### src/rtl/trig_seq_pkg.sv
// Shared constants for the trigger sequencer.
// Contents:
//   state_t and the St* state encodings (plain localparams, so older tools
//   can use them too)
//   DEF_CNT_W      default width of the delay/length/timeout counter
//   DEF_* delays   power-on defaults carried over from the single-shot
//                  calibration FSM, for use by the register file
package trig_seq_pkg;

   typedef logic [2:0] state_t;

   localparam state_t StIdle       = 3'd0;
   localparam state_t StWaitFg     = 3'd1;
   localparam state_t StFgDelay    = 3'd2;
   localparam state_t StWaitPhase  = 3'd3;
   localparam state_t StPhaseDelay = 3'd4;
   localparam state_t StPulse      = 3'd5;

   localparam int unsigned DEF_CNT_W       = 32;
   localparam int unsigned DEF_FG_DELAY    = 400_000;
   localparam int unsigned DEF_PHASE_SHIFT = 139;
   localparam int unsigned DEF_TRIG_LEN    = 100;

endpackage

### src/rtl/sync_edge_detect.sv
// Multi-flop synchroniser followed by a one-flop history register.
// Produces a single-cycle rising-edge strobe SYNC_STAGES+1 cycles after
// the asynchronous input rises.
// Ports:
//   clock     system clock
//   reset     synchronous, active-high reset
//   async_in  asynchronous input
//   rise      one-cycle strobe on a synchronised rising edge
module sync_edge_detect
   import trig_seq_pkg::*;
#(
   parameter int unsigned SYNC_STAGES = 2
) (
   input  logic clock,
   input  logic reset,
   input  logic async_in,
   output logic rise
);

   logic [SYNC_STAGES-1:0] sync_q;
   logic                   hist_q;

   always_ff @(posedge clock) begin
      if (reset) begin
         sync_q <= '0;
         hist_q <= 1'b0;
      end else begin
         sync_q <= {sync_q[SYNC_STAGES-2:0], async_in};
         hist_q <= sync_q[SYNC_STAGES-1];
      end
   end

   assign rise = sync_q[SYNC_STAGES-1] & ~hist_q;

endmodule

### src/rtl/fsm_trigger_sequencer.sv
// Burst trigger sequencer. After an accepted start it waits for a
// frame-grabber edge plus a settling delay, then fires cfg_burst pulses,
// each placed cfg_phase_shift cycles after its own phase-reference edge.
// Ports:
//   clock, reset                synchronous active-high reset
//   start_signal                level, only looked at in IDLE
//   abort                       forces IDLE on the next edge
//   fg_signal, phase_signal     asynchronous strobes, synchronised here
//   cfg_*                       run configuration, latched on start
//   output_trigger              registered per-channel pulses
//   busy, done, error_timeout   status
module fsm_trigger_sequencer
   import trig_seq_pkg::*;
#(
   parameter int unsigned N_CH        = 4,
   parameter int unsigned CNT_W       = DEF_CNT_W,
   parameter int unsigned BURST_W     = 8,
   parameter int unsigned SYNC_STAGES = 2,
   parameter int unsigned TIMEOUT     = 50_000_000
) (
   input  logic               clock,
   input  logic               reset,
   input  logic               start_signal,
   input  logic               abort,
   input  logic               fg_signal,
   input  logic               phase_signal,
   input  logic [CNT_W-1:0]   cfg_fg_delay,
   input  logic [CNT_W-1:0]   cfg_phase_shift,
   input  logic [CNT_W-1:0]   cfg_trig_len,
   input  logic [BURST_W-1:0] cfg_burst,
   input  logic [N_CH-1:0]    cfg_ch_mask,
   output logic [N_CH-1:0]    output_trigger,
   output logic               busy,
   output logic               done,
   output logic               error_timeout
);

   localparam logic [CNT_W-1:0] TIMEOUT_LAST = (TIMEOUT == 0) ? '0 : CNT_W'(TIMEOUT - 1);

   logic rise_fg;
   logic rise_phase;

   sync_edge_detect #(
      .SYNC_STAGES(SYNC_STAGES)
   ) u_sync_fg (
      .clock   (clock),
      .reset   (reset),
      .async_in(fg_signal),
      .rise    (rise_fg)
   );

   sync_edge_detect #(
      .SYNC_STAGES(SYNC_STAGES)
   ) u_sync_phase (
      .clock   (clock),
      .reset   (reset),
      .async_in(phase_signal),
      .rise    (rise_phase)
   );

   state_t             state_q, state_d;
   logic [CNT_W-1:0]   counter_q, counter_d;
   logic [BURST_W-1:0] pulses_q, pulses_d;
   logic               error_q, error_d;
   logic               done_q, done_d;
   logic [N_CH-1:0]    trig_q, trig_d;

   // Latched configuration, stored as the last counter value of each phase
   // so zero-valued settings collapse to a single cycle.
   logic [CNT_W-1:0]   fg_last_q;
   logic [CNT_W-1:0]   phase_last_q;
   logic [CNT_W-1:0]   len_last_q;
   logic [N_CH-1:0]    mask_q;

   logic accept;
   logic timeout_hit;

   assign accept      = (state_q == StIdle) && start_signal && !abort;
   assign timeout_hit = (TIMEOUT != 0) && (counter_q == TIMEOUT_LAST);

   always_comb begin
      state_d   = state_q;
      counter_d = counter_q;
      pulses_d  = pulses_q;
      error_d   = error_q;
      done_d    = 1'b0;

      case (state_q)
         StIdle: begin
            if (accept) begin
               error_d   = 1'b0;
               pulses_d  = (cfg_burst == '0) ? BURST_W'(1) : cfg_burst;
               counter_d = '0;
               state_d   = StWaitFg;
            end
         end
         StWaitFg: begin
            if (rise_fg) begin
               counter_d = '0;
               state_d   = StFgDelay;
            end else if (timeout_hit) begin
               error_d   = 1'b1;
               counter_d = '0;
               state_d   = StIdle;
            end else begin
               counter_d = counter_q + CNT_W'(1);
            end
         end
         StFgDelay: begin
            if (counter_q == fg_last_q) begin
               counter_d = '0;
               state_d   = StWaitPhase;
            end else begin
               counter_d = counter_q + CNT_W'(1);
            end
         end
         StWaitPhase: begin
            if (rise_phase) begin
               counter_d = '0;
               state_d   = StPhaseDelay;
            end else if (timeout_hit) begin
               error_d   = 1'b1;
               counter_d = '0;
               state_d   = StIdle;
            end else begin
               counter_d = counter_q + CNT_W'(1);
            end
         end
         StPhaseDelay: begin
            if (counter_q == phase_last_q) begin
               counter_d = '0;
               state_d   = StPulse;
            end else begin
               counter_d = counter_q + CNT_W'(1);
            end
         end
         StPulse: begin
            if (counter_q == len_last_q) begin
               counter_d = '0;
               pulses_d  = pulses_q - BURST_W'(1);
               if (pulses_q == BURST_W'(1)) begin
                  done_d  = 1'b1;
                  state_d = StIdle;
               end else begin
                  // Later pulses re-sync to the phase reference only.
                  state_d = StWaitPhase;
               end
            end else begin
               counter_d = counter_q + CNT_W'(1);
            end
         end
         default: begin
            counter_d = '0;
            state_d   = StIdle;
         end
      endcase

      // Abort wins over everything but reset and leaves the error flag alone.
      if (abort) begin
         state_d   = StIdle;
         counter_d = '0;
         pulses_d  = '0;
         done_d    = 1'b0;
         error_d   = error_q;
      end

      // Registered output: high in exactly the cycles the FSM sits in PULSE.
      trig_d = (state_d == StPulse) ? mask_q : '0;
   end

   always_ff @(posedge clock) begin
      if (reset) begin
         state_q      <= StIdle;
         counter_q    <= '0;
         pulses_q     <= '0;
         error_q      <= 1'b0;
         done_q       <= 1'b0;
         trig_q       <= '0;
         fg_last_q    <= '0;
         phase_last_q <= '0;
         len_last_q   <= '0;
         mask_q       <= '0;
      end else begin
         state_q   <= state_d;
         counter_q <= counter_d;
         pulses_q  <= pulses_d;
         error_q   <= error_d;
         done_q    <= done_d;
         trig_q    <= trig_d;
         if (accept) begin
            fg_last_q    <= (cfg_fg_delay == '0) ? '0 : cfg_fg_delay - CNT_W'(1);
            phase_last_q <= (cfg_phase_shift == '0) ? '0 : cfg_phase_shift - CNT_W'(1);
            len_last_q   <= (cfg_trig_len == '0) ? '0 : cfg_trig_len - CNT_W'(1);
            mask_q       <= cfg_ch_mask;
         end
      end
   end

   assign output_trigger = trig_q;
   assign busy           = (state_q != StIdle);
   assign done           = done_q;
   assign error_timeout  = error_q;

endmodule

### config.mk
export PLATFORM = asap7
export DESIGN_NAME = fsm_trigger_sequencer
export DESIGN_NICKNAME = d
export VERILOG_FILES = /design/src/rtl/trig_seq_pkg.sv /design/src/rtl/sync_edge_detect.sv /design/src/rtl/fsm_trigger_sequencer.sv
export SDC_FILE = /design/constraint.sdc
export NUM_CORES = 1
export LEC_CHECK = 0
export BUFFER_PORTS_ARGS = -buffer_cell BUFx2_ASAP7_75t_R
export CAP_MARGIN = 25
export CORE_MARGIN = 3
export CORE_UTILIZATION = 45
export CORNER = WC
export CTS_CLUSTER_DIAMETER = 25
export CTS_CLUSTER_SIZE = 10
export DETAILED_ROUTE_END_ITERATION = 10
export GPL_ROUTABILITY_DRIVEN = 0
export PLACE_DENSITY = 0.74
export SLEW_MARGIN = 20
export SYNTH_ARGS = -nofsm -noshare
export SYNTH_HDL_FRONTEND = slang
export SYNTH_SLANG_ARGS = --single-unit
### constraint.sdc
# times in ps, capacitances in fF
create_clock -name clock -period 880 [get_ports clock]
set_clock_uncertainty 15 [all_clocks]
set_input_delay 132 -clock clock [delete_from_list [all_inputs] [get_ports clock]]
set_output_delay 132 -clock clock [all_outputs]
set_load 5 [all_outputs]
==> results of run 1 <==
## where the power goes
part | switching [mW] | internal (mW) | leakage (nW)
Sequential | 0.00584 | 0.173 | 406
Combinational | 0.0267 | 0.0310 | 1330
Clock | 0.0709 | 0.110 | 132
## state kept, by name, indices dropped and copies added, names as in the netlist, 2 cells and up
register,flops
len_last_q,32
counter_q,32
u_sync_phase.sync_q,2
phase_last_q,32
u_sync_fg.sync_q,2
mask_q,4
pulses_q,8
output_trigger,4
state_q,3
fg_last_q,32
## worst reg2reg max path: cells and delay by family (launching register included)
kind,cells,stage delay (ps)
and+or+nand+nor,7,515
DFF,1,128
xor gates and xnor gates,1,53
## cells in the mapped netlist (all sizes together)
master  instances
OAI22          58
AOI221          1
AO22            7
OAI21          49
AO21           46
AND5            5
NAND3           2
OA21           18
BUF            83
OR2            44
OR5            19
AO221           3
XNOR2          39
AND3           32
AOI22           2
NOR3            1
INV            52
NAND2          57
DFFHQN        155
NOR2           25
OA222           1
OA211          18
AND4           12
OR3            64
AND2           44
AO32            3
OA22            1
XOR2          100
AOI211          3
OR4            45
AOI21          19
## how the worst max path moves through the flow
stage,from,cells after the start,slack (ps),endpoint
final,counter_q[6],8,147,counter_q[31]
after global routing,counter_q[6],8,140,counter_q[31]
after CTS,counter_q[6],8,152,counter_q[31]
after detailed placement,cfg_phase_shift[0],10,63,phase_last_q[3]
after global placement,cfg_phase_shift[0],10,71,phase_last_q[26]
after floorplan,cfg_phase_shift[3],8,136,phase_last_q[17]
## layout make-up
cell class / instances / area [um2]
fillers: 1492 / 145
multi-input cells: 718 / 82.2
flip-flops and latches: 155 / 45.2
repair buffers: 133 / 9.83
clock buffers: 24 / 5.51
well taps: 126 / 3.67
inverters: 52 / 2.29
clock inverters: 8 / 1.75
## cells by family (layout without fill, tap and decap cells)
logic type,after synthesis,count (layout),synth area share [%]
AND/OR/NAND/NOR,350,350,23.8
AO/OA/AOI/OAI,229,229,20.1
flip-flops,155,155,33.1
XOR/XNOR,139,139,16.3
buffers and inverters,135,217,6.72
## through the flow
stage / hold WS, ps / area (um2) / utilization, %
final: 16.5 / 150 / 50.9
after global routing: 10.7 / 150 / 50.9
after CTS: 14.9 / 150 / 50.9
after detailed placement: 57.7 / 143 / 48.4
after global placement: 57.2 / 143 / 48.4
after floorplan: 56.7 / 137 / -
## routing by layer
layer,routed length (um),vias up,global-route usage [%]
M7,0,-,0
M6,0,0,0
M5,167,0,2.53
M4,335,92,3.13
M3,1400,524,12.2
M2,1280,5067,15.4
M1,-,3658,-
==> impl_metrics.py, run 1 <==
metrics = {
    "synth": {
        "ys_warn_count": 1,
        "syn_avg_cell_area_um2": 0.136,
        "ys_types": 39,
        "synthesis.area_um2": 137,
        "ys_seq_area_share_pct": 33.1,
        "netlist_instances": 1008,
        "synth_seq_cells": 155,
        "synth_area_leaders": "DFFHQNx1, XOR2x2, OAI22x1",
        "yosys.area.top_type": "DFFHQNx1",
        "syn-num-nets": 1122,
        "synth.top_cell.area_share_pct": 33.1,
    },
    "setup_path": {
        "crit_fanout": 7,
        "start_kind": "flip-flop",
        "crit_chain": "OR3x1 > OR4x1 > OR4x1 > OR4x1 > OR5x1 > OR5x1 > XOR2x2 > AND2x2",
        "crit_required_ps": 970,
        "cp.arrival_ps": 823,
        "cp_top_family": "simple AND/OR/NAND/NOR gates",
        "r2r-start": "counter_q[6]",
        "rrSetupSlack_ps": 147,
        "crit_top_cell": "OR4x1",
        "path_class": "reg -> reg",
        "r2r-end": "counter_q[31]",
        "end_kind": "flip-flop",
        "reg2reg_depth": 8,
        "slowest_delay_ps": 128,
        "crit_path_top_delay_cell": "DFFHQNx1",
        "cp_num_buf_inv": 0,
    },
    "worst_hold_path": {
        "holdPathEnd": "phase_last_q[0]",
        "min_path_cells": 2,
        "min_from": "cfg_phase_shift[0]",
        "hold_class": "in -> reg",
    },
    "sta": {
        "fin_crit_ps": 733,
        "tightest_slew_ps": 221,
        "drv_slew": 0,
        "fin_crit_sh_pct": 83.3,
        "setup_tns_ps": 0,
        "finalHoldViolCount": 0,
        "relSlewSlack_pct": 31.0,
        "finalSetupViolations": 0,
        "timing.fmax_mhz": 1360,
        "rsz0062_at_grt": "no",
        "worst_slack_ps": 147,
    },
    "routing": {
        "drt_wl_total_mm": 3.18,
        "drc_errors": 0,
        "vias_per_cell": 7.68,
        "wl_per_cell_um": 2.61,
        "firstDrtPassIters": 4,
        "drtIter0Drc": 216,
        "vias": 9341,
        "ant_nets": 0,
    },
    "clocking": {
        "holdBufCountCts": 0,
        "htree_levels": 4,
        "cts_made_buffers": 17,
        "postCtsSetupRepairBufs": 0,
        "ctsResizeCount": 0,
        "cts.sinks": 155,
        "clockBufferDepth": 2,
        "path_clk_slew_ps": 26,
        "clock_latency_ps": 128,
        "cts_tree": "built",
        "clock-root-buffer": "BUFx4",
    },
    "run": {
        "maxCapViolCount": 0,
    },
    "floorplanning": {
        "fp-row-count": 63,
        "die-area_um2": 549,
        "core_area_um2": 296,
        "die_w_um": 23.4,
        "die_h_um": 23.4,
        "initial_core_util_pct": 46.2,
        "ioPinCount": 121,
    },
    "placed_design": {
        "port_buffers": 120,
        "dp_slack_ps": 62.8,
        "dpl.hpwl_mm": 2.47,
        "dp_cells": 1184,
    },
    "layout": {
        "fin_nets": 1191,
        "layout-drive-gt1-share_pct": 40.3,
        "finalNonFillerCells": 1216,
        "mostFrequentLayoutCell": "DFFHQNx1",
        "n_antenna_cell": 0,
        "layout_common_cells": "DFFHQNx1, BUFx2, XOR2x2",
        "area_delta_synth_final_pct": 10.1,
    },
    "power": {
        "total_power_mw": 0.419,
        "power_density_mw_per_mm2": 2780,
        "ir_drop_uv": 1220,
        "p_leak_nw": 1870,
    },
    "global_route": {
        "grt_pass1_wl_mm": 4.77,
        "grt-ovfl-total": 0,
        "grt_use_total_pct": 6.78,
        "grt_pass1_vias": 8507,
        "grt_max_degree": 40,
    },
    "status": {
        "status": "finished clean",
    },
}
Note: power is estimated with default switching activity, not from simulation.
==> inputs of run 2 (changes only) <==
--- a/config.mk
+++ b/config.mk
@@ -14,7 +14,7 @@
 export CTS_CLUSTER_SIZE = 10
 export DETAILED_ROUTE_END_ITERATION = 10
 export GPL_ROUTABILITY_DRIVEN = 0
-export PLACE_DENSITY = 0.74
+export PLACE_DENSITY = 0.76
 export SLEW_MARGIN = 20
 export SYNTH_ARGS = -nofsm -noshare
 export SYNTH_HDL_FRONTEND = slang
==> constraint.sdc (replaced) <==
# times in ps, capacitances in fF
create_clock -name clock -period 670 [get_ports clock]
set_clock_uncertainty 15 [all_clocks]
set_input_delay 100.5 -clock clock [delete_from_list [all_inputs] [get_ports clock]]
set_output_delay 100.5 -clock clock [all_outputs]
set_load 5 [all_outputs]
==> impl_metrics.py, run 2 (synthesis results as in run 1) <==
metrics = {
    "status": {
        "status": "finished clean",
    },
    "clocking": {
        "cts_made_buffers": 17,
        "clockBufferDepth": 2,
        "ctsResizeCount": 0,
        "postCtsSetupRepairBufs": 0,
        "path_clk_slew_ps": 27,
        "clock_latency_ps": 128,
        "clock-root-buffer": "BUFx4",
        "cts.sinks": 155,
        "holdBufCountCts": 2,
        "cts_tree": "built",
        "htree_levels": 4,
    },
    "global_route": {
        "grt_max_degree": 30,
        "grt_pass1_vias": 8941,
        "grt_use_total_pct": 6.87,
        "grt_pass1_wl_mm": 4.85,
        "grt-ovfl-total": 0,
    },
    "sta": {
        "timing.fmax_mhz": 1530,
        "tightest_slew_ps": 242,
        "fin_crit_sh_pct": 97.3,
        "drv_slew": 0,
        "fin_crit_ps": 652,
        "setup_tns_ps": 0,
        "relSlewSlack_pct": 24.5,
        "finalHoldViolCount": 0,
        "rsz0062_at_grt": "no",
        "finalSetupViolations": 0,
    },
    "setup_path": {
        "slowest_delay_ps": 113,
        "path_class": "reg -> reg",
        "crit_fanout": 16,
        "cp_num_buf_inv": 2,
        "cp_top_family": "simple AND/OR/NAND/NOR gates",
        "cp.arrival_ps": 755,
        "start_kind": "flip-flop",
        "crit_required_ps": 773,
        "end_kind": "flip-flop",
        "crit_top_cell": "OR4x1",
        "crit_chain": "BUFx2 > XOR2x2 > OR4x1 > OR4x1 > OR4x1 > NAND2x1 > AND4x1 > AOI21x1 > BUFx3 > AND2x2",
        "crit_path_top_delay_cell": "DFFHQNx1",
    },
    "routing": {
        "drt_wl_total_mm": 3.22,
        "drtIter0Drc": 335,
        "firstDrtPassIters": 4,
        "drc_errors": 0,
        "wl_per_cell_um": 2.53,
        "vias_per_cell": 7.58,
        "vias": 9665,
        "ant_nets": 0,
    },
    "layout": {
        "layout-drive-gt1-share_pct": 43.4,
        "n_antenna_cell": 0,
        "area_delta_synth_final_pct": 13.0,
        "mostFrequentLayoutCell": "BUFx2",
        "final_util_pct": 52.2,
        "layout_common_cells": "BUFx2, DFFHQNx1, XOR2x2",
        "fin_nets": 1250,
    },
    "worst_hold_path": {
        "hold_class": "in -> reg",
    },
    "power": {
        "swShare_pct": 27.6,
        "seqPwrFrac_pct": 45.9,
        "power_density_mw_per_mm2": 3320,
        "p_int_mw": 0.369,
        "ir_drop_uv": 1480,
        "p_leak_nw": 1930,
        "clockPowerShare_pct": 38.7,
        "p_switching_mw": 0.141,
        "pwr-share-comb_pct": 15.4,
    },
    "placed_design": {
        "dpl.hpwl_mm": 2.58,
        "port_buffers": 120,
    },
    "floorplanning": {
        "fp-row-count": 63,
        "core_area_um2": 296,
        "initial_core_util_pct": 46.2,
        "ioPinCount": 121,
        "die_h_um": 23.4,
        "die-area_um2": 549,
        "die_w_um": 23.4,
    },
    "run": {
        "maxCapViolCount": 0,
    },
}
run 2: area by class of cell:
class,instances,area (um2)
fill,1423,141
tap,126,3.67
sequential,155,45.2
inverter,52,2.29
clock buffer,19,3.65
timing repair buffer,192,14.3
multi-input combinational,718,82.4
clock inverter,13,2.92
run 2: final timing paths:
path / startpoint / to / slack [ps] / depth (start not counted)
max: counter_q[26] / counter_q[0] / 18 / 10
min: cfg_phase_shift[0] / phase_last_q[0] / 7 / 3
max reg2reg: counter_q[26] / counter_q[0] / 18 / 10
min reg2reg: u_sync_fg.sync_q[0] / u_sync_fg.sync_q[1] / 52 / 1
run 2: power groups by stage:
stage,sequential [mW],clock [mW],combinational (mW)
after floorplan,0.240,0,0.0609
after global routing,0.235,0.207,0.0827
after detailed placement,0.242,0,0.0780
final,0.235,0.198,0.0789
after CTS,0.235,0.199,0.0785
after global placement,0.242,0,0.0772
run 2: routing by layer:
layer	vias up	global-route usage [%]	wire length (um)
M4	77	2.88	351
M3	556	12.6	1420
M2	5257	15.8	1300
M1	3775	-	-
M7	-	0	0
M6	0	0	0
M5	0	2.32	148
run 2: per-stage QoR:
stage	power [mW]	hold slack [ps]	cells	setup slack (ps)	cell area, um2
floorplan	0.301	56.7	1008	-9.81	137
global placement	0.319	58.5	1234	17.4	147
detailed placement	0.320	58.6	1234	14.0	147
CTS	0.512	1.46	1268	29.2	154
global route	0.524	1.19	1275	12.0	154
finish	0.512	7.10	1275	18.3	154
run 2: worst register-to-register path, stage delays in order (launching register included):
cell and delay, ps:
DFFHQNx1 113, BUFx2 62, XOR2x2 46, OR4x1 59, OR4x1 54, OR4x1 70, NAND2x1 27, AND4x1 55
AOI21x1 36, BUFx3 63, AND2x2 45
==> inputs of run 3 (changes only) <==
--- a/config.mk
+++ b/config.mk
@@ -15,6 +15,7 @@
 export DETAILED_ROUTE_END_ITERATION = 10
 export GPL_ROUTABILITY_DRIVEN = 0
 export PLACE_DENSITY = 0.76
+export RECOVER_POWER = 50
 export SLEW_MARGIN = 20
 export SYNTH_ARGS = -nofsm -noshare
 export SYNTH_HDL_FRONTEND = slang
==> impl_metrics.py, run 3 (synthesis results as in run 1) <==
metrics = {
    "status": {
        "status": "finished clean",
    },
    "setup_path": {
        "crit_required_ps": 773,
        "end_kind": "flip-flop",
        "cp.arrival_ps": 754,
        "reg2reg_depth": 10,
        "rrSetupSlack_ps": 19,
        "r2r-end": "counter_q[0]",
        "crit_start": "counter_q[26]",
        "path_class": "reg -> reg",
        "start_kind": "flip-flop",
        "crit_fanout": 16,
        "r2r-start": "counter_q[26]",
    },
    "sta": {
        "finalSetupViolations": 0,
        "fin_crit_ps": 651,
        "drv_slew": 0,
        "finalHoldViolCount": 0,
        "fin_crit_sh_pct": 97.2,
        "rsz0062_at_grt": "no",
        "timing.fmax_mhz": 1540,
        "relSlewSlack_pct": 24.2,
        "tightest_slew_ps": 243,
    },
    "clocking": {
        "clockBufferDepth": 2,
        "cts.sinks": 155,
        "ctsResizeCount": 0,
        "path_clk_slew_ps": 26,
        "postCtsSetupRepairBufs": 0,
        "cts_tree": "built",
        "clock_latency_ps": 128,
        "cts_made_buffers": 17,
        "htree_levels": 4,
        "clock-root-buffer": "BUFx4",
    },
    "routing": {
        "dr_wl_m4_um": 352,
        "drt_wl_total_mm": 3.22,
        "drc_errors": 0,
        "wl_m3_mm": 1.42,
        "ant_nets": 0,
        "firstDrtPassIters": 5,
        "drt-m2-wl_mm": 1.29,
        "wl_per_cell_um": 2.52,
        "vias_per_cell": 7.58,
        "vias": 9661,
        "drtIter0Drc": 297,
    },
    "floorplanning": {
        "initial_core_util_pct": 46.2,
        "die_w_um": 23.4,
        "ioPinCount": 121,
        "fp-row-count": 63,
        "die_h_um": 23.4,
        "core_area_um2": 296,
        "die-area_um2": 549,
    },
    "run": {
        "maxCapViolCount": 0,
    },
    "layout": {
        "layout-drive-gt1-share_pct": 43.3,
        "area_delta_synth_final_pct": 12.8,
        "seq_area_um2": 45.2,
        "n_antenna_cell": 0,
        "layout_common_cells": "BUFx2, DFFHQNx1, XOR2x2",
        "final_util_pct": 52.1,
        "fin_nets": 1250,
        "nFillCells": 1426,
        "mostFrequentLayoutCell": "BUFx2",
        "multi_input_area_um2": 82.3,
        "finalNonFillerCells": 1275,
    },
    "placed_design": {
        "port_buffers": 120,
        "dpl.hpwl_mm": 2.58,
        "dp_cells": 1234,
    },
    "power": {
        "power_density_mw_per_mm2": 3320,
        "p_leak_nw": 1920,
        "ir_drop_uv": 1480,
        "total_power_mw": 0.512,
    },
    "worst_hold_path": {
        "min_from": "reset",
        "min_path_cells": 2,
        "hold_class": "in -> reg",
        "holdPathEnd": "u_sync_phase.sync_q[1]",
    },
    "global_route": {
        "grt_pass1_wl_mm": 4.85,
        "grt_pass1_vias": 8941,
        "grt_use_total_pct": 6.87,
        "grt_max_degree": 30,
        "grt-ovfl-total": 0,
    },
}
==> run 3: per-layer routing <==
layer	vias to the layer above	global-route usage, %	part of all wire, %
M5	0	2.32	4.6
M1	3775	-	-
M6	0	0	0
M4	80	2.88	11
M7	-	0	0
M3	552	12.6	44
M2	5254	15.8	40
==> run 3: worst max path at each step <==
stage | to | slack, ps
finish | counter_q[0] | 19
global route | phase_last_q[1] | 8
CTS | counter_q[0] | 29
detailed placement | phase_last_q[3] | 14
global placement | phase_last_q[3] | 17
floorplan | phase_last_q[28] | -10
==> run 3: critical path: stages (launching register included) <==
cell	delay [ps]
DFFHQNx1	112
BUFx2	61
XOR2x2	46
OR4x1	59
OR4x1	54
OR4x1	70
NAND2x1	26
AND4x1	55
AOI21x1	36
BUFx3	62
AND2x2	42
==> run 3: area by class of cell <==
cell class	instances	share of cell area, %
Multi-Input combinational cell	718	53.4
Sequential cell	155	29.3
Timing Repair Buffer	192	9.14
Tap cell	126	2.38
Clock buffer	19	2.37
Clock inverter	13	1.89
Inverter	52	1.48
==> run 3: through the flow <==
stage          hold slack, ps  instance area (um2)  worst slack, ps  TNS, ps
2_1_floorplan            56.7                  137            -9.81    -88.3
3_3_place_gp             58.5                  147             17.4        0
3_5_place_dp             58.6                  147             14.0        0
4_1_cts                  1.46                  154             29.2        0
5_1_grt                  1.19                  154             7.80        0
6_report                 5.86                  154             18.9        0
==> run 3: repair_timing <==
item                       in CTS  in global routing
hold endpoints to repair        2                  7
setup endpoints to repair       0                  0
hold buffers                    2                  7
==> run 3: power breakdown <==
group	switching, mW	internal (mW)
Sequential	0.00775	0.227
Combinational	0.0354	0.0418
Clock	0.0980	0.100
